===== src/rtl/status_led_driver.sv =====
// status_led_driver: result-status FSM driving a PWM-dimmed, blinking, active-low RGB LED.
module status_led_driver #(
    parameter int PWM_BITS       = 8,
    parameter int BRIGHTNESS     = 32,
    parameter int BLINK_HALF     = 24000000,
    parameter int TIMEOUT_CYCLES = 96000000
) (
    input  logic       clk,
    input  logic       rst_n,
    input  logic       result_valid,
    input  logic       result_ok,
    output logic       LED_R,
    output logic       LED_G,
    output logic       LED_B,
    output logic [1:0] state,
    output logic [7:0] pass_count,
    output logic [7:0] fail_count
);
    localparam int TW = TIMEOUT_CYCLES > 1 ? $clog2(TIMEOUT_CYCLES) : 1;
    localparam int BW = BLINK_HALF > 1 ? $clog2(BLINK_HALF) : 1;
    localparam logic [TW-1:0] TMAX = TW'(TIMEOUT_CYCLES - 1);
    localparam logic [BW-1:0] BMAX = BW'(BLINK_HALF - 1);
    localparam logic [PWM_BITS-1:0] BRI = PWM_BITS'(BRIGHTNESS);

    typedef enum logic [1:0] {IDLE, PASS, FAIL, STALL} state_t;

    state_t              st;
    logic [TW-1:0]       tmo;
    logic [BW-1:0]       bcnt;
    logic [PWM_BITS-1:0] pwm;
    logic                phase;
    logic                pwm_on;
    logic                gate;
    logic                r_sel;
    logic                g_sel;
    logic                b_sel;

    assign state = st;

    always_comb begin
        pwm_on = pwm < BRI;
        gate   = (st == FAIL || st == STALL) ? phase : 1'b1;
        r_sel  = st == FAIL;
        g_sel  = st == PASS;
        b_sel  = st == IDLE || st == STALL;
    end

    // A result on the expiry cycle wins over the stall transition.
    always_ff @(posedge clk or negedge rst_n) begin
        if (!rst_n) begin
            st <= IDLE;
        end else if (st != FAIL) begin
            st <= result_valid ? (result_ok ? PASS : FAIL) :
                  ((st == IDLE || st == PASS) && tmo == TMAX) ? STALL : st;
        end
    end

    always_ff @(posedge clk or negedge rst_n) begin
        if (!rst_n) begin
            tmo        <= '0;
            bcnt       <= '0;
            pwm        <= '0;
            phase      <= 1'b1;
            pass_count <= '0;
            fail_count <= '0;
            LED_R      <= 1'b1;
            LED_G      <= 1'b1;
            LED_B      <= 1'b1;
        end else begin
            tmo        <= result_valid ? '0 : (tmo == TMAX ? tmo : tmo + 1'b1);
            bcnt       <= bcnt == BMAX ? '0 : bcnt + 1'b1;
            phase      <= bcnt == BMAX ? ~phase : phase;
            pwm        <= pwm + 1'b1;
            pass_count <= pass_count + 8'(result_valid && result_ok && pass_count != 8'hff);
            fail_count <= fail_count + 8'(result_valid && !result_ok && fail_count != 8'hff);
            LED_R      <= ~(r_sel & pwm_on & gate);
            LED_G      <= ~(g_sel & pwm_on & gate);
            LED_B      <= ~(b_sel & pwm_on & gate);
        end
    end
endmodule


===== config.mk =====
export PLATFORM = asap7
export DESIGN_NAME = status_led_driver
export DESIGN_NICKNAME = d
export VERILOG_FILES = /design/src/rtl/status_led_driver.sv
export SDC_FILE = /design/constraint.sdc
export NUM_CORES = 1
export LEC_CHECK = 0
export ABC_AREA = 1
export BUFFER_PORTS_ARGS = -buffer_cell BUFx2_ASAP7_75t_R
export CORE_MARGIN = 1
export CORE_UTILIZATION = 52
export CORNER = TC
export DETAILED_ROUTE_END_ITERATION = 8
export PLACE_DENSITY = 0.78
export SLEW_MARGIN = 20
export SYNTH_ARGS = -nofsm -noshare
export SYNTH_HDL_FRONTEND = slang
export SYNTH_SLANG_ARGS = --single-unit

===== constraint.sdc =====
# times in ps, capacitances in fF
create_clock -name clk -period 695 [get_ports clk]
set_input_delay 104.25 -clock clk [delete_from_list [all_inputs] [get_ports clk]]
set_output_delay 104.25 -clock clk [all_outputs]
set_load 3 [all_outputs]

# Word level (Yosys, flattened, before mapping)
# Cells that the tools add are included.
# word_totals
ff_bits,82
latch_bits,0
ram_bits,0
mem_bits_ro,0
input_bits,4
out_inout_bits,21
wordCells,54
n_memories,0
# classes
add_sub_neg,5
mul,0
div,0
order_cmp,1
eq_ne,9
shifts,0
mux,7
n_bitwise,10
n_reduce_logical,12
# ops
op,count
$mux 27,2
$add 27x1->27 const B,1
$eq 27x27->1 const B,1
$add 25x1->25 const B,1
$eq 25x25->1 const B,1
$mux 25,1
$add 8x1->8,2
$ne 8x8->1 const B,2
$add 8x1->8 const B,1
$lt 8x6->1 const B,1
$and 1x1->1,6
$mux 2,3
$logic_and 1x1->1,5
$eq 2x2->1 const B,2
$ne 2x2->1 const B,2
$not 1->1,4
$logic_or 1x1->1,3
$eq 2x1->1 const B,1
$logic_not 2->1,1
$reduce_and 2->1,1
$reduce_bool 2->1,1
$logic_not 1->1,1
$mux 1,1

# Depth between registers and ports, before layout
# Gate-level depths: netlist (run 1).
# depth
word_depth,5
ltp_mapped,9
mapped_depth_nobuf,9

# Least setup slack after synthesis (run 1)
# OpenSTA, ideal clock, no wires.
# synth_timing
path_kind,input-to-reg
start,in result_valid
end,reg pass_count[3]
setup_time_ps,19.0
arrival_time_ps,255.0
required_time_ps,676.0
path_slack_ps,421.0
cell_stages,6
n_path_buf,1
path_cell_list,BUFx2 NAND2x1 NOR2x1 NAND2x1 NOR2x1 XOR2x2
# synth_via
elab_chain_len,3
# synth_rtl
item,line,text
"start, declared",10,"input logic result_valid,"
$logic_and 1x1->1 (2 in a row),74,pass_count <= pass_count + 8'(result_valid && result_ok && pass_count != 8'hff);
$add 8x1->8,74,
"end signal, assigned",74,
"end, declared",16,"output logic [7:0] pass_count,"
# Every way passes these cells.
# A chain may end at the register's enable or synchronous reset.

# Worst setup path in the final report (run 1)
# layout_timing
start,"reg st[0], in the netlist state[0]"
end,out state[0]
# layout_rtl
item,line,text
"start, declared",27,state_t st;
"start signal, assigned",53,st <= result_valid ? (result_ok ? PASS : FAIL) :
"end, declared",15,"output logic [1:0] state,"
# No word-level cell between the ends.

==> results of run 1 <==
metrics by stage:
| step | instances | cell area (sq um) | hold WS [ps] |
|---|---|---|---|
| 6_report | 675 | 77.2 | 54.7 |
| 5_1_grt | 675 | 77.2 | 55.1 |
| 4_1_cts | 675 | 77.2 | 54.3 |
| 3_5_place_dp | 659 | 75.5 | 52.9 |
| 3_3_place_gp | 659 | 75.5 | 52.2 |
| 2_1_floorplan | 556 | 71.6 | 51.0 |
cells in the mapped netlist, drive strengths merged:
cell,instances
OA21,10
NAND3,9
BUF,6
OA211,2
OAI21,14
NOR3,6
OR3,5
OR4,7
INV,71
OR5,1
NOR2,87
AOI21,24
XNOR2,5
AND4,9
TIEHI,1
AND3,25
AND2,24
XOR2,27
NAND2,49
AO21,11
DFFASRHQN,82
sequential cells by signal (all words and copies together), names as in the netlist:
name,flops
phase,1
LED_B,1
bcnt,25
LED_R,1
LED_G,1
state,2
pass_count,8
tmo,27
fail_count,8
pwm,8
layout make-up:
type                    instances  area share [%]
clock buffers                  11            1.68
inverters                      71            4.12
repair buffers                 25            2.38
flip-flops and latches         82            40.3
clock inverters                 5           0.567
multi-input cells             315            43.2
well taps                      84            3.17
tie cells                      82            4.65
worst paths after layout:
path / endpoint / slack (ps) / cells after the start
max in group asynchronous: phase / 454 / 2
hold reg to reg: pwm[0] / 55 / 0
setup / recovery: state[0] / 390 / 2
hold / removal: pwm[0] / 55 / 0
min in group asynchronous: fail_count[3] / 64 / 1
setup reg to reg: tmo[16] / 398 / 8
cells by family (layout without fill, tap and decap cells):
| kind of cell | count (synthesis) | after routing | synth area share, % |
|---|---|---|---|
| and+or+nand+nor | 222 | 222 | 31.6 |
| DFF | 82 | 82 | 45.7 |
| buffers and inverters | 77 | 112 | 5.33 |
| AOI/OAI and AO/OA | 61 | 61 | 9.76 |
| xor gates and xnor gates | 32 | 32 | 7.54 |
| other | 1 | 82 | 0.0642 |
power by group:
part | internal [mW] | switching, mW
registers | 0.110 | 0.0121
clock network | 0.0377 | 0.0496
logic | 0.0303 | 0.0457
routing by layer:
| metal | up-vias | wire (um) | global-route usage (%) |
|---|---|---|---|
| M7 | - | 0 | 0 |
| M6 | 0 | 0 | 0 |
| M5 | 2 | 31 | 2.90 |
| M4 | 29 | 68 | 1.64 |
| M3 | 178 | 521 | 14.9 |
| M2 | 2383 | 416 | 17.0 |
| M1 | 1633 | - | - |
==> metrics.md, run 1 <==
| Metric | Value |
|---|---|
| Status | complete, no violations |
| Crit start category | flip-flop |
| Seq cells post-synth | 82 |
| Setup Fix Bufs, Post-CTS | 0 |
| DRT iter0 DRCs | 80 |
| Synth Instances | 475 |
| Via count | 4,225 |
| Peak Freq | 3280 MHz |
| CTS resizes | 0 |
| Fin. Hold Viols | 0 |
| Pin slew with the least headroom to its limit | 181 ps |
| Delay-heaviest family, CP | flip-flops |
| IO Count | 25 |
| Largest net degree at the start of global routing | 44 |
| Vias in the first global route | 3,994 |
| Final worst path period need | 305 ps |
| Worst Setup Path Type | flip-flop to primary output |
| Final setup TNS | 0 ps |
| Insertion delay to the later sink of the worst-skew pair | 66 ps |
| Ys Warns | 1 |
| Worst-path maximum fanout | 6 |
| Num CTS Buffers | 9 |
| Die H | 13.4 um |
| Crit. Startpoint | state[0] |
| Tot GR Track Use | 7.42% |
| Tcrit/Tclk final | 43.9% |
| DP Worst Slack | 371 ps |
| Reg2Reg Launch Point | tmo[0] |
| Worst hold start | pwm[0] |
| Unrepaired setup endpoints after global routing | no |
| Grt ovf | 0 |
| First-pass GRT wire length | 1760 um |
| Fin Clk Skew | 5.03 ps |
| Power per standard cell area | 3690 nW/um^2 |
| Share of cells above drive strength 1 | 21.5% |
| Fin util | 59.7% |
| Core area | 129 sq um |
| Die Wd | 13.4 um |
| Crit path arrival time | 201 ps |
| Main area contributors after synthesis | DFFASRHQNx1, NOR2x1, XOR2x2 |
| Req. time, crit path | 591 ps |
| Worst-path clk slew | 25 ps |
| Relative slew slack | 43.3% |
| Routability congestion estimate | 0.553 |
| CP Cell Sequence | INVx1, BUFx2 |
| Worst min path class | flip-flop to flip-flop |
| Register area | 31.1 sq um |
| Final worst setup slack | 390 ps |
| Area delta synth->final | 13.4% |
| Die area | 181 sq um |
| Crit. End Element | primary output |
| Synth unique cells | 27 |
| Tot Pwr | 0.285 mW |
| Nets | 590 |
| Buffer and inverter count on the worst path | 2 |
| VDD IR max | 2.47 mV |
| Most frequent cells in the layout | DFFASRHQNx1, TIEHIx1, NOR2x1 |
| Max-slew violation count | 0 |
| Seq/Total Area, Yosys | 45.7% |
| Row count | 42 |
| Final wirelength | 1040 um |
| CTS tree | done |
| Post-DP HPWL | 793 um |
| Pre-antenna DRT Iters | 2 |
| H-tree depth reported by CTS | 3 |
| Mean post-synth cell area | 0.143 sq um |
| Hold_buf cts | 0 |
| DR vias/cell | 6.26 |
| Synthesized cell area | 68.1 sq um |
| Wirelength per Cell | 1.54 um |
| Final setup violation count | 0 |
| Port bufs | 24 |
| Slowest stage cell, crit path | DFFASRHQNx1 |
| Multi-input gate area | 33.3 sq um |
| Cell taking the most area after synthesis | DFFASRHQNx1 |
| CTS max path bufs | 2 |
| Crit-path max cell delay | 71 ps |
| Leakage | 50.9 nW |
| Sink Count | 82 |
| Max-cap violation count | 0 |
| Root Driver | BUFx4 |
| Antenna Cells | 0 |
| Area share of the largest cell type after synthesis | 45.7% |
| Final ANT Viol Nets | 0 |
| Final-layout fill cell count | 646 |
| Drc violations | 0 |
| Initial core utilization | 52.7% |
(Power assumes the default switching activity.)
==> inputs of run 2 (changes only) <==
--- a/config.mk
+++ b/config.mk
@@ -5,13 +5,13 @@
 export SDC_FILE = /design/constraint.sdc
 export NUM_CORES = 1
 export LEC_CHECK = 0
-export ABC_AREA = 1
+export ABC_AREA = 0
 export BUFFER_PORTS_ARGS = -buffer_cell BUFx2_ASAP7_75t_R
 export CORE_MARGIN = 1
 export CORE_UTILIZATION = 52
 export CORNER = TC
 export DETAILED_ROUTE_END_ITERATION = 8
-export PLACE_DENSITY = 0.78
+export PLACE_DENSITY = 0.81
 export SLEW_MARGIN = 20
 export SYNTH_ARGS = -nofsm -noshare
 export SYNTH_HDL_FRONTEND = slang
==> constraint.sdc (replaced) <==
# times in ps, capacitances in fF
create_clock -name clk -period 280 [get_ports clk]
set_input_delay 42 -clock clk [delete_from_list [all_inputs] [get_ports clk]]
set_output_delay 42 -clock clk [all_outputs]
set_load 3 [all_outputs]
==> metrics.md, run 2 <==
| Metric | Value |
|---|---|
| Num CTS Buffers | 9 (unchanged) |
| Peak Freq | 3350 MHz |
| Adder-cell share of the synthesized area | 0% (unchanged) |
| Crit path arrival time | 350 ps (+149 ps) |
| Ys Warns | 1 (unchanged) |
| M2 usage | 17.8% (+0.81 points) |
| Most frequent cells in the layout | DFFASRHQNx1, TIEHIx1, BUFx3 |
| Root Driver | BUFx2 |
| Final setup violation count | 15 (+15) |
| Dpl cells | 590 (-10%) |
| Routability congestion estimate | 0.524 (-5.1%) |
| Max-cap violation count | 0 (unchanged) |
| Seq/Total Area, Yosys | 53.7% (+8.0 points) |
| CTS tree | done |
| M4 usage | 1.80% (+0.16 points) |
| Relative slew slack | 80.4% (+37 points) |
| CTS max path bufs | 2 (unchanged) |
| XOR/XNOR share of the synthesized area | 6.65% (-0.89 points) |
| Top cells by count, synth | DFFASRHQNx1, INVx1, OAI21x1 |
| Worst hold start | result_valid |
| Final-layout fill cell count | 519 (-20%) |
| Largest net degree at the start of global routing | 31 (-30%) |
| Worst min path class | input pin to flip-flop |
| DRT iter0 DRCs | 124 (+55%) |
| Leakage | 60.9 nW (+20%) |
| Vias in the first global route | 3,781 (-5.3%) |
| IO Count | 25 (unchanged) |
| Unrepaired setup endpoints after global routing | yes |
| Most instantiated library cell after synthesis | DFFASRHQNx1 |
| Tot GR Track Use | 7.93% (+0.52 points) |
| Row count | 38 (-9.5%) |
| Cell taking the most area after synthesis | DFFASRHQNx1 |
| Tcrit/Tclk final | 106% |
| Layer with the highest usage | M2 |
| M3 Use GR | 16.8% (+2.0 points) |
| Die area | 158 sq um (-13%) |
| Post-DP HPWL | 748 um (-5.6%) |
| Worst-path maximum fanout | 3 (-3) |
| Initial core utilization | 53.9% (+1.2 points) |
| Fin. Hold Viols | 0 (unchanged) |
| Core area | 107 sq um (-17%) |
| Seq cells post-synth | 82 (unchanged) |
| Final wirelength | 1000 um (-3.3%) |
| Via count | 4,089 (-3.2%) |
| Synth unique cells | 25 (-7.4%) |
| Final ANT Viol Nets | 0 (unchanged) |
| Crit. Startpoint | tmo[7] |
| Die H | 12.6 um (-6.6%) |
| Max-slew violation count | 0 (unchanged) |
| H-tree depth reported by CTS | 3 (unchanged) |
| VDD IR max | 4.57 mV (+85%) |
| Drc violations | 0 (unchanged) |
| Crit-path max cell delay | 68 ps (-3 ps) |
| Final worst path period need | 298 ps |
| Crit. End Element | flip-flop |
| Synth Instances | 355 (-25%) |
| DP Worst Slack | -17.1 ps (-388 ps) |
| Reg2Reg Launch Point | tmo[7] |
| Final worst setup slack | -18.2 ps (-408 ps) |
| Simple-Gate Fraction of Synth Area | 22.4% (-9.3 points) |
| Pre-antenna DRT Iters | 3 (+1) |
| Largest family of logic cells by synthesized area | simple AND/OR/NAND/NOR gates |
| Port bufs | 24 (unchanged) |
| Sink Count | 82 (unchanged) |
| Worst Setup Path Type | flip-flop to flip-flop |
| Crit start category | flip-flop |
| Largest register FFs | 27 (unchanged) |
| Area delta synth->final | 27.9% |
| Nets | 547 (-7.3%) |
| Req. time, crit path | 331 ps (-259 ps) |
| Die Wd | 12.6 um (-6.6%) |
| Failing checks | negative setup slack |
| Final setup TNS | -154 ps (-154 ps) |
| Main area contributors after synthesis | DFFASRHQNx1, OAI21x1, OR3x1 |
| Most frequent CP cell | OR5x1 |
| Grt ovf | 0 (unchanged) |
| Power per standard cell area | 9570 nW/um^2 (+160%) |
| Share of cells above drive strength 1 | 35.6% (+14 points) |
| Top reg by flops | tmo |
| Predominant post-synthesis flop cell | DFFASRHQNx1 |
| Fin Clk Skew | 7.49 ps (+2.46 ps) |
| Largest registers | tmo x27, bcnt x25 |
| CP Cell Sequence | OR5x1, OR4x1, OR5x1, OR5x1, AOI211x1 |
| Wirelength per Cell | 1.61 um (+4.6%) |
| Worst-path clk slew | 41 ps (+15 ps) |
| Insertion delay to the later sink of the worst-skew pair | 67 ps (about the same) |
| Mean post-synth cell area | 0.163 sq um (+14%) |
| Area share of the largest cell type after synthesis | 53.7% (+8.0 points) |
| Non-filler cells, final | 624 (-7.6%) |
| Antenna Cells | 0 (unchanged) |
| Compound-Gate Fraction of Synth Area | 13.4% (+3.7 points) |
| Fin util | 68.9% (+9.2 points) |
| Pin slew with the least headroom to its limit | 62.7 ps (-119 ps) |
| DR vias/cell | 6.55 (+4.7%) |
| Post-synth ARST share | 100% (unchanged) |
| First-pass GRT wire length | 1690 um (-3.5%) |
| Slowest stage cell, crit path | DFFASRHQNx1 |
| Synthesized cell area | 57.9 sq um (-15%) |
| Status | complete, but fails checks |
| Tot Pwr | 0.709 mW (+150%) |
run 2: cell types whose count changed after synthesis, sizes merged, moves of 8 or more:
cell,delta
AND2,-13
AO21,-8
AOI21,-14
INV,-34
NAND2,-37
NOR2,-78
OA211,+9
OAI21,+15
OR2,+12
OR3,+23
OR4,+17
OR5,+8
XOR2,-15
run 2: per-layer routing:
metal | routed length (um) | part of all wire [%]
M2 | 349 | 35
M3 | 550 | 55
M4 | 81 | 8.1
M5 | 23 | 2.3
M6 | 0 | 0
M7 | 0 | 0
run 2: metrics by stage:
step	cell area [sq um]	hold slack (ps)
final	74.1	15.4
after global routing	74.1	10.3
after CTS	73.2	1.39
after detailed placement	70.5	57.3
after global placement	70.5	56.3
after floorplan	61.6	15.3
run 2: timing repair:
item                                    CTS  global route
cloned                                    0             0
setup buffers                             7             6
resized for setup                         2             3
endpoints found under the setup margin   16            23
pin swaps                                 9            12
endpoints found under the hold margin    21             2
hold buffers                              4             1
run 2: cell families after synthesis:
family / Yosys count
AND/OR/NAND/NOR: 135
AO/OA/AOI/OAI: 68
buffers and inverters: 45
XOR/XNOR: 24
other: 1
flip-flops: 82
run 2: critical path: cells and delay by family (launching register included):
family | cells | cell delay (ps)
and+or+nand+nor | 4 | 198
AOI/OAI and AO/OA | 1 | 16
DFF | 1 | 68
run 2: final cells by class:
class                           instances  area (sq um)  share of cell area (%)
Clock inverter                          2         0.160                   0.216
Clock buffer                           14          1.62                    2.18
Inverter                               37          1.62                    2.18
Tie cell                               82          3.59                    4.84
Multi-Input combinational cell        227          24.7                    33.4
Sequential cell                        82          31.1                    42.0
Tap cell                               76          2.22                    2.99
Timing Repair Buffer                  104          9.08                    12.3
run 2: final timing paths:
kind	end	slack (ps)	cells after the start
max	tmo[21]	-18	5
min	tmo[11]	15	3
max reg2reg	tmo[21]	-18	5
min reg2reg	pwm[0]	58	0
max in group asynchronous	tmo[9]	186	5
min in group asynchronous	state[0]	20	4
run 2: where the power goes:
part,switching [mW],internal (mW)
clock,0.117,0.104
combinational,0.105,0.0872
sequential,0.0238,0.272
total,0.246,0.463
==> inputs of run 3 (changes only) <==
--- a/config.mk
+++ b/config.mk
@@ -8,10 +8,11 @@
 export ABC_AREA = 0
 export BUFFER_PORTS_ARGS = -buffer_cell BUFx2_ASAP7_75t_R
 export CORE_MARGIN = 1
-export CORE_UTILIZATION = 52
+export CORE_UTILIZATION = 25
 export CORNER = TC
 export DETAILED_ROUTE_END_ITERATION = 8
-export PLACE_DENSITY = 0.81
+export PLACE_DENSITY = 0.5
+export REMOVE_ABC_BUFFERS = 1
 export SLEW_MARGIN = 20
 export SYNTH_ARGS = -nofsm -noshare
 export SYNTH_HDL_FRONTEND = slang
==> metrics.md, run 3 (synthesis gave the netlist of run 2 again) <==
| Metric | Value |
|---|---|
| Status | complete, but fails checks |
| Failing checks | negative setup slack |
| Fin Clk Skew | 6.28 ps (-1.21 ps) |
| Core area | 229 sq um (+110%) |
| Relative slew slack | 62.7% (-18 points) |
| Non-filler cells, final | 661 (+5.9%) |
| Most frequent cells in the layout | DFFASRHQNx1, TIEHIx1, BUFx3 |
| Peak Freq | 3250 MHz (-3.1%) |
| Post-DP HPWL | 796 um (+6.4%) |
| Root Driver | BUFx4 |
| Largest net degree at the start of global routing | 56 (+81%) |
| Req. time, crit path | 332 ps (about the same) |
| DR vias/cell | 6.04 (-7.9%) |
| Reg2Reg Launch Point | tmo[6] |
| Share of cells above drive strength 1 | 35.7% (+0.12 points) |
| Final setup violation count | 12 (-3) |
| Switching share of power | 36.5% (+1.9 points) |
| DRT iter0 DRCs | 89 (-28%) |
| Final worst setup slack | -27.8 ps (-9.63 ps) |
| Pin slew with the least headroom to its limit | 119 ps (+56.6 ps) |
| First-pass GRT wire length | 1800 um (+6.4%) |
| Drc violations | 0 (unchanged) |
| Worst-path maximum fanout | 5 (+2) |
| Clock power frac | 32.1% (+1.0 points) |
| CTS max path bufs | 2 (unchanged) |
| Tot GR Track Use | 4.61% (-3.3 points) |
| Psw | 0.263 mW (+7.0%) |
| Tot Pwr | 0.720 mW (+1.6%) |
| Area delta synth->final | 30.5% |
| Internal power | 0.457 mW (-1.3%) |
| Tcrit/Tclk final | 110% (+3.4 points) |
| FF-to-FF setup slack | -28 ps (-10 ps) |
| Largest registers | tmo x27, bcnt x25 |
| M3 Use GR | 9.03% (-7.8 points) |
| IO Count | 25 (unchanged) |
| CTS tree | done |
| Unrepaired setup endpoints after global routing | yes |
| Seq pwr share | 41.1% (-0.6 points) |
| Initial core utilization | 25.2% (-29 points) |
| Crit path arrival time | 360 ps (+10 ps) |
| Die Wd | 17.2 um (+37%) |
| M2 usage | 10.7% (-7.2 points) |
| Final ANT Viol Nets | 0 (unchanged) |
| Final wirelength | 1090 um (+8.4%) |
| Layer with the highest usage | M2 |
| Die H | 17.2 um (+37%) |
| Pre-antenna DRT Iters | 4 (+1) |
| Insertion delay to the later sink of the worst-skew pair | 68 ps (about the same) |
| Port bufs | 24 (unchanged) |
| Antenna Cells | 0 (unchanged) |
| VDD IR max | 4.48 mV (-1.9%) |
| Num CTS Buffers | 9 (unchanged) |
| End of the worst register-to-register path | tmo[22] |
| Sink Count | 82 (unchanged) |
| Largest register FFs | 27 (unchanged) |
| Worst-path clk slew | 28 ps (-13 ps) |
| Crit. End Element | flip-flop |
| H-tree depth reported by CTS | 3 (unchanged) |
| Wirelength per Cell | 1.65 um (+2.3%) |
| Leakage | 60.9 nW (about the same) |
| Routability congestion estimate | 0.542 (+3.3%) |
| Worst min path class | input pin to async pin |
| Max-slew violation count | 0 (unchanged) |
| Final-layout fill cell count | 1,096 (+110%) |
| Top reg by flops | tmo |
| Comb power frac | 26.9% (-0.3 points) |
| Final worst path period need | 308 ps (+9.63 ps) |
| M4 usage | 1.41% (-0.39 points) |
| Worst Reg-to-Reg Cells | 7 (+2) |
| Row count | 56 (+47%) |
| Max-cap violation count | 0 (unchanged) |
| Die area | 296 sq um (+88%) |
| Crit start category | flip-flop |
| Nets | 548 (+0.18%) |
| Crit path capture | tmo[22] |
| Via count | 3,990 (-2.4%) |
| Worst Setup Path Type | flip-flop to flip-flop |
| Fin. Hold Viols | 0 (unchanged) |
| Grt ovf | 0 (unchanged) |
| Crit. Startpoint | tmo[6] |
| Vias in the first global route | 3,769 (-0.32%) |
| Power per standard cell area | 9520 nW/um^2 (-0.44%) |
| Dpl cells | 633 (+7.3%) |
run 3: cell types whose count changed in the layout (fill, tap and decap cells not counted), moves of 2 or more:
cell	delta
BUFx10	-2
BUFx2	-10
BUFx3	+3
BUFx4	+9
CKINVDCx5p33	+2
run 3: metal layers:
metal	vias to the layer above	routed length (um)
M1	1539	-
M3	112	539
M6	0	0
M5	0	23
M2	2318	470
M7	-	0
M4	21	54
run 3: worst min-delay path by stage:
stage,to,cells past startpoint,from,slack [ps]
final,pwm[7],3,rst_n,6
after floorplan,LED_B,0,rst_n,15
after detailed placement,pwm[3],1,rst_n,57
after CTS,pwm[7],3,rst_n,4
after global routing,fail_count[0],3,rst_n,4
after global placement,pwm[3],1,rst_n,56
run 3: worst max-delay path: stages (launching register included):
cell and delay (ps):
DFFASRHQNx1 64, OR5x1 53, OR4x1 49, BUFx6f 24, OR3x1 37, BUFx6f 26, NAND2x1 10, OA211x2 28
run 3: cell type report:
class | count | area (sq um) | area share, %
flip-flops and latches | 82 | 31.1 | 41.1
multi-input cells | 227 | 24.7 | 32.6
repair buffers | 105 | 9.13 | 12.1
tie cells | 82 | 3.59 | 4.75
well taps | 112 | 3.27 | 4.32
inverters | 37 | 1.62 | 2.14
clock buffers | 11 | 1.30 | 1.72
clock inverters | 5 | 0.933 | 1.23
run 3: repair_timing:
action | 4_1_cts | 5_1_grt
hold buffers | 4 | 0
endpoints found under the setup margin | 14 | 21
pin swaps | 13 | 8
resized for setup | 1 | 2
hold endpoints to repair | 17 | 0
setup buffers | 4 | 4
run 3: power by group through the flow:
stage	clock, mW	sequential (mW)	combinational, mW
finish	0.231	0.296	0.193
global route	0.248	0.298	0.204
CTS	0.238	0.296	0.196
detailed placement	0	0.304	0.194
global placement	0	0.303	0.192
floorplan	0	0.309	0.116
run 3: metrics by stage:
stage / instance area [sq um] / util (%) / setup TNS (ps) / setup slack [ps] / hold WS (ps)
finish: 75.6 / 32.9 / -187 / -27.8 / 5.79
global route: 75.6 / 32.9 / -281 / -34.4 / 3.59
detailed placement: 72.2 / 31.5 / -226 / -33.0 / 57.2
global placement: 72.2 / 31.5 / -181 / -29.1 / 56.1
floorplan: 60.9 / - / -493 / -67.0 / 15.3
CTS: 75.1 / 32.7 / -196 / -28.3 / 3.64
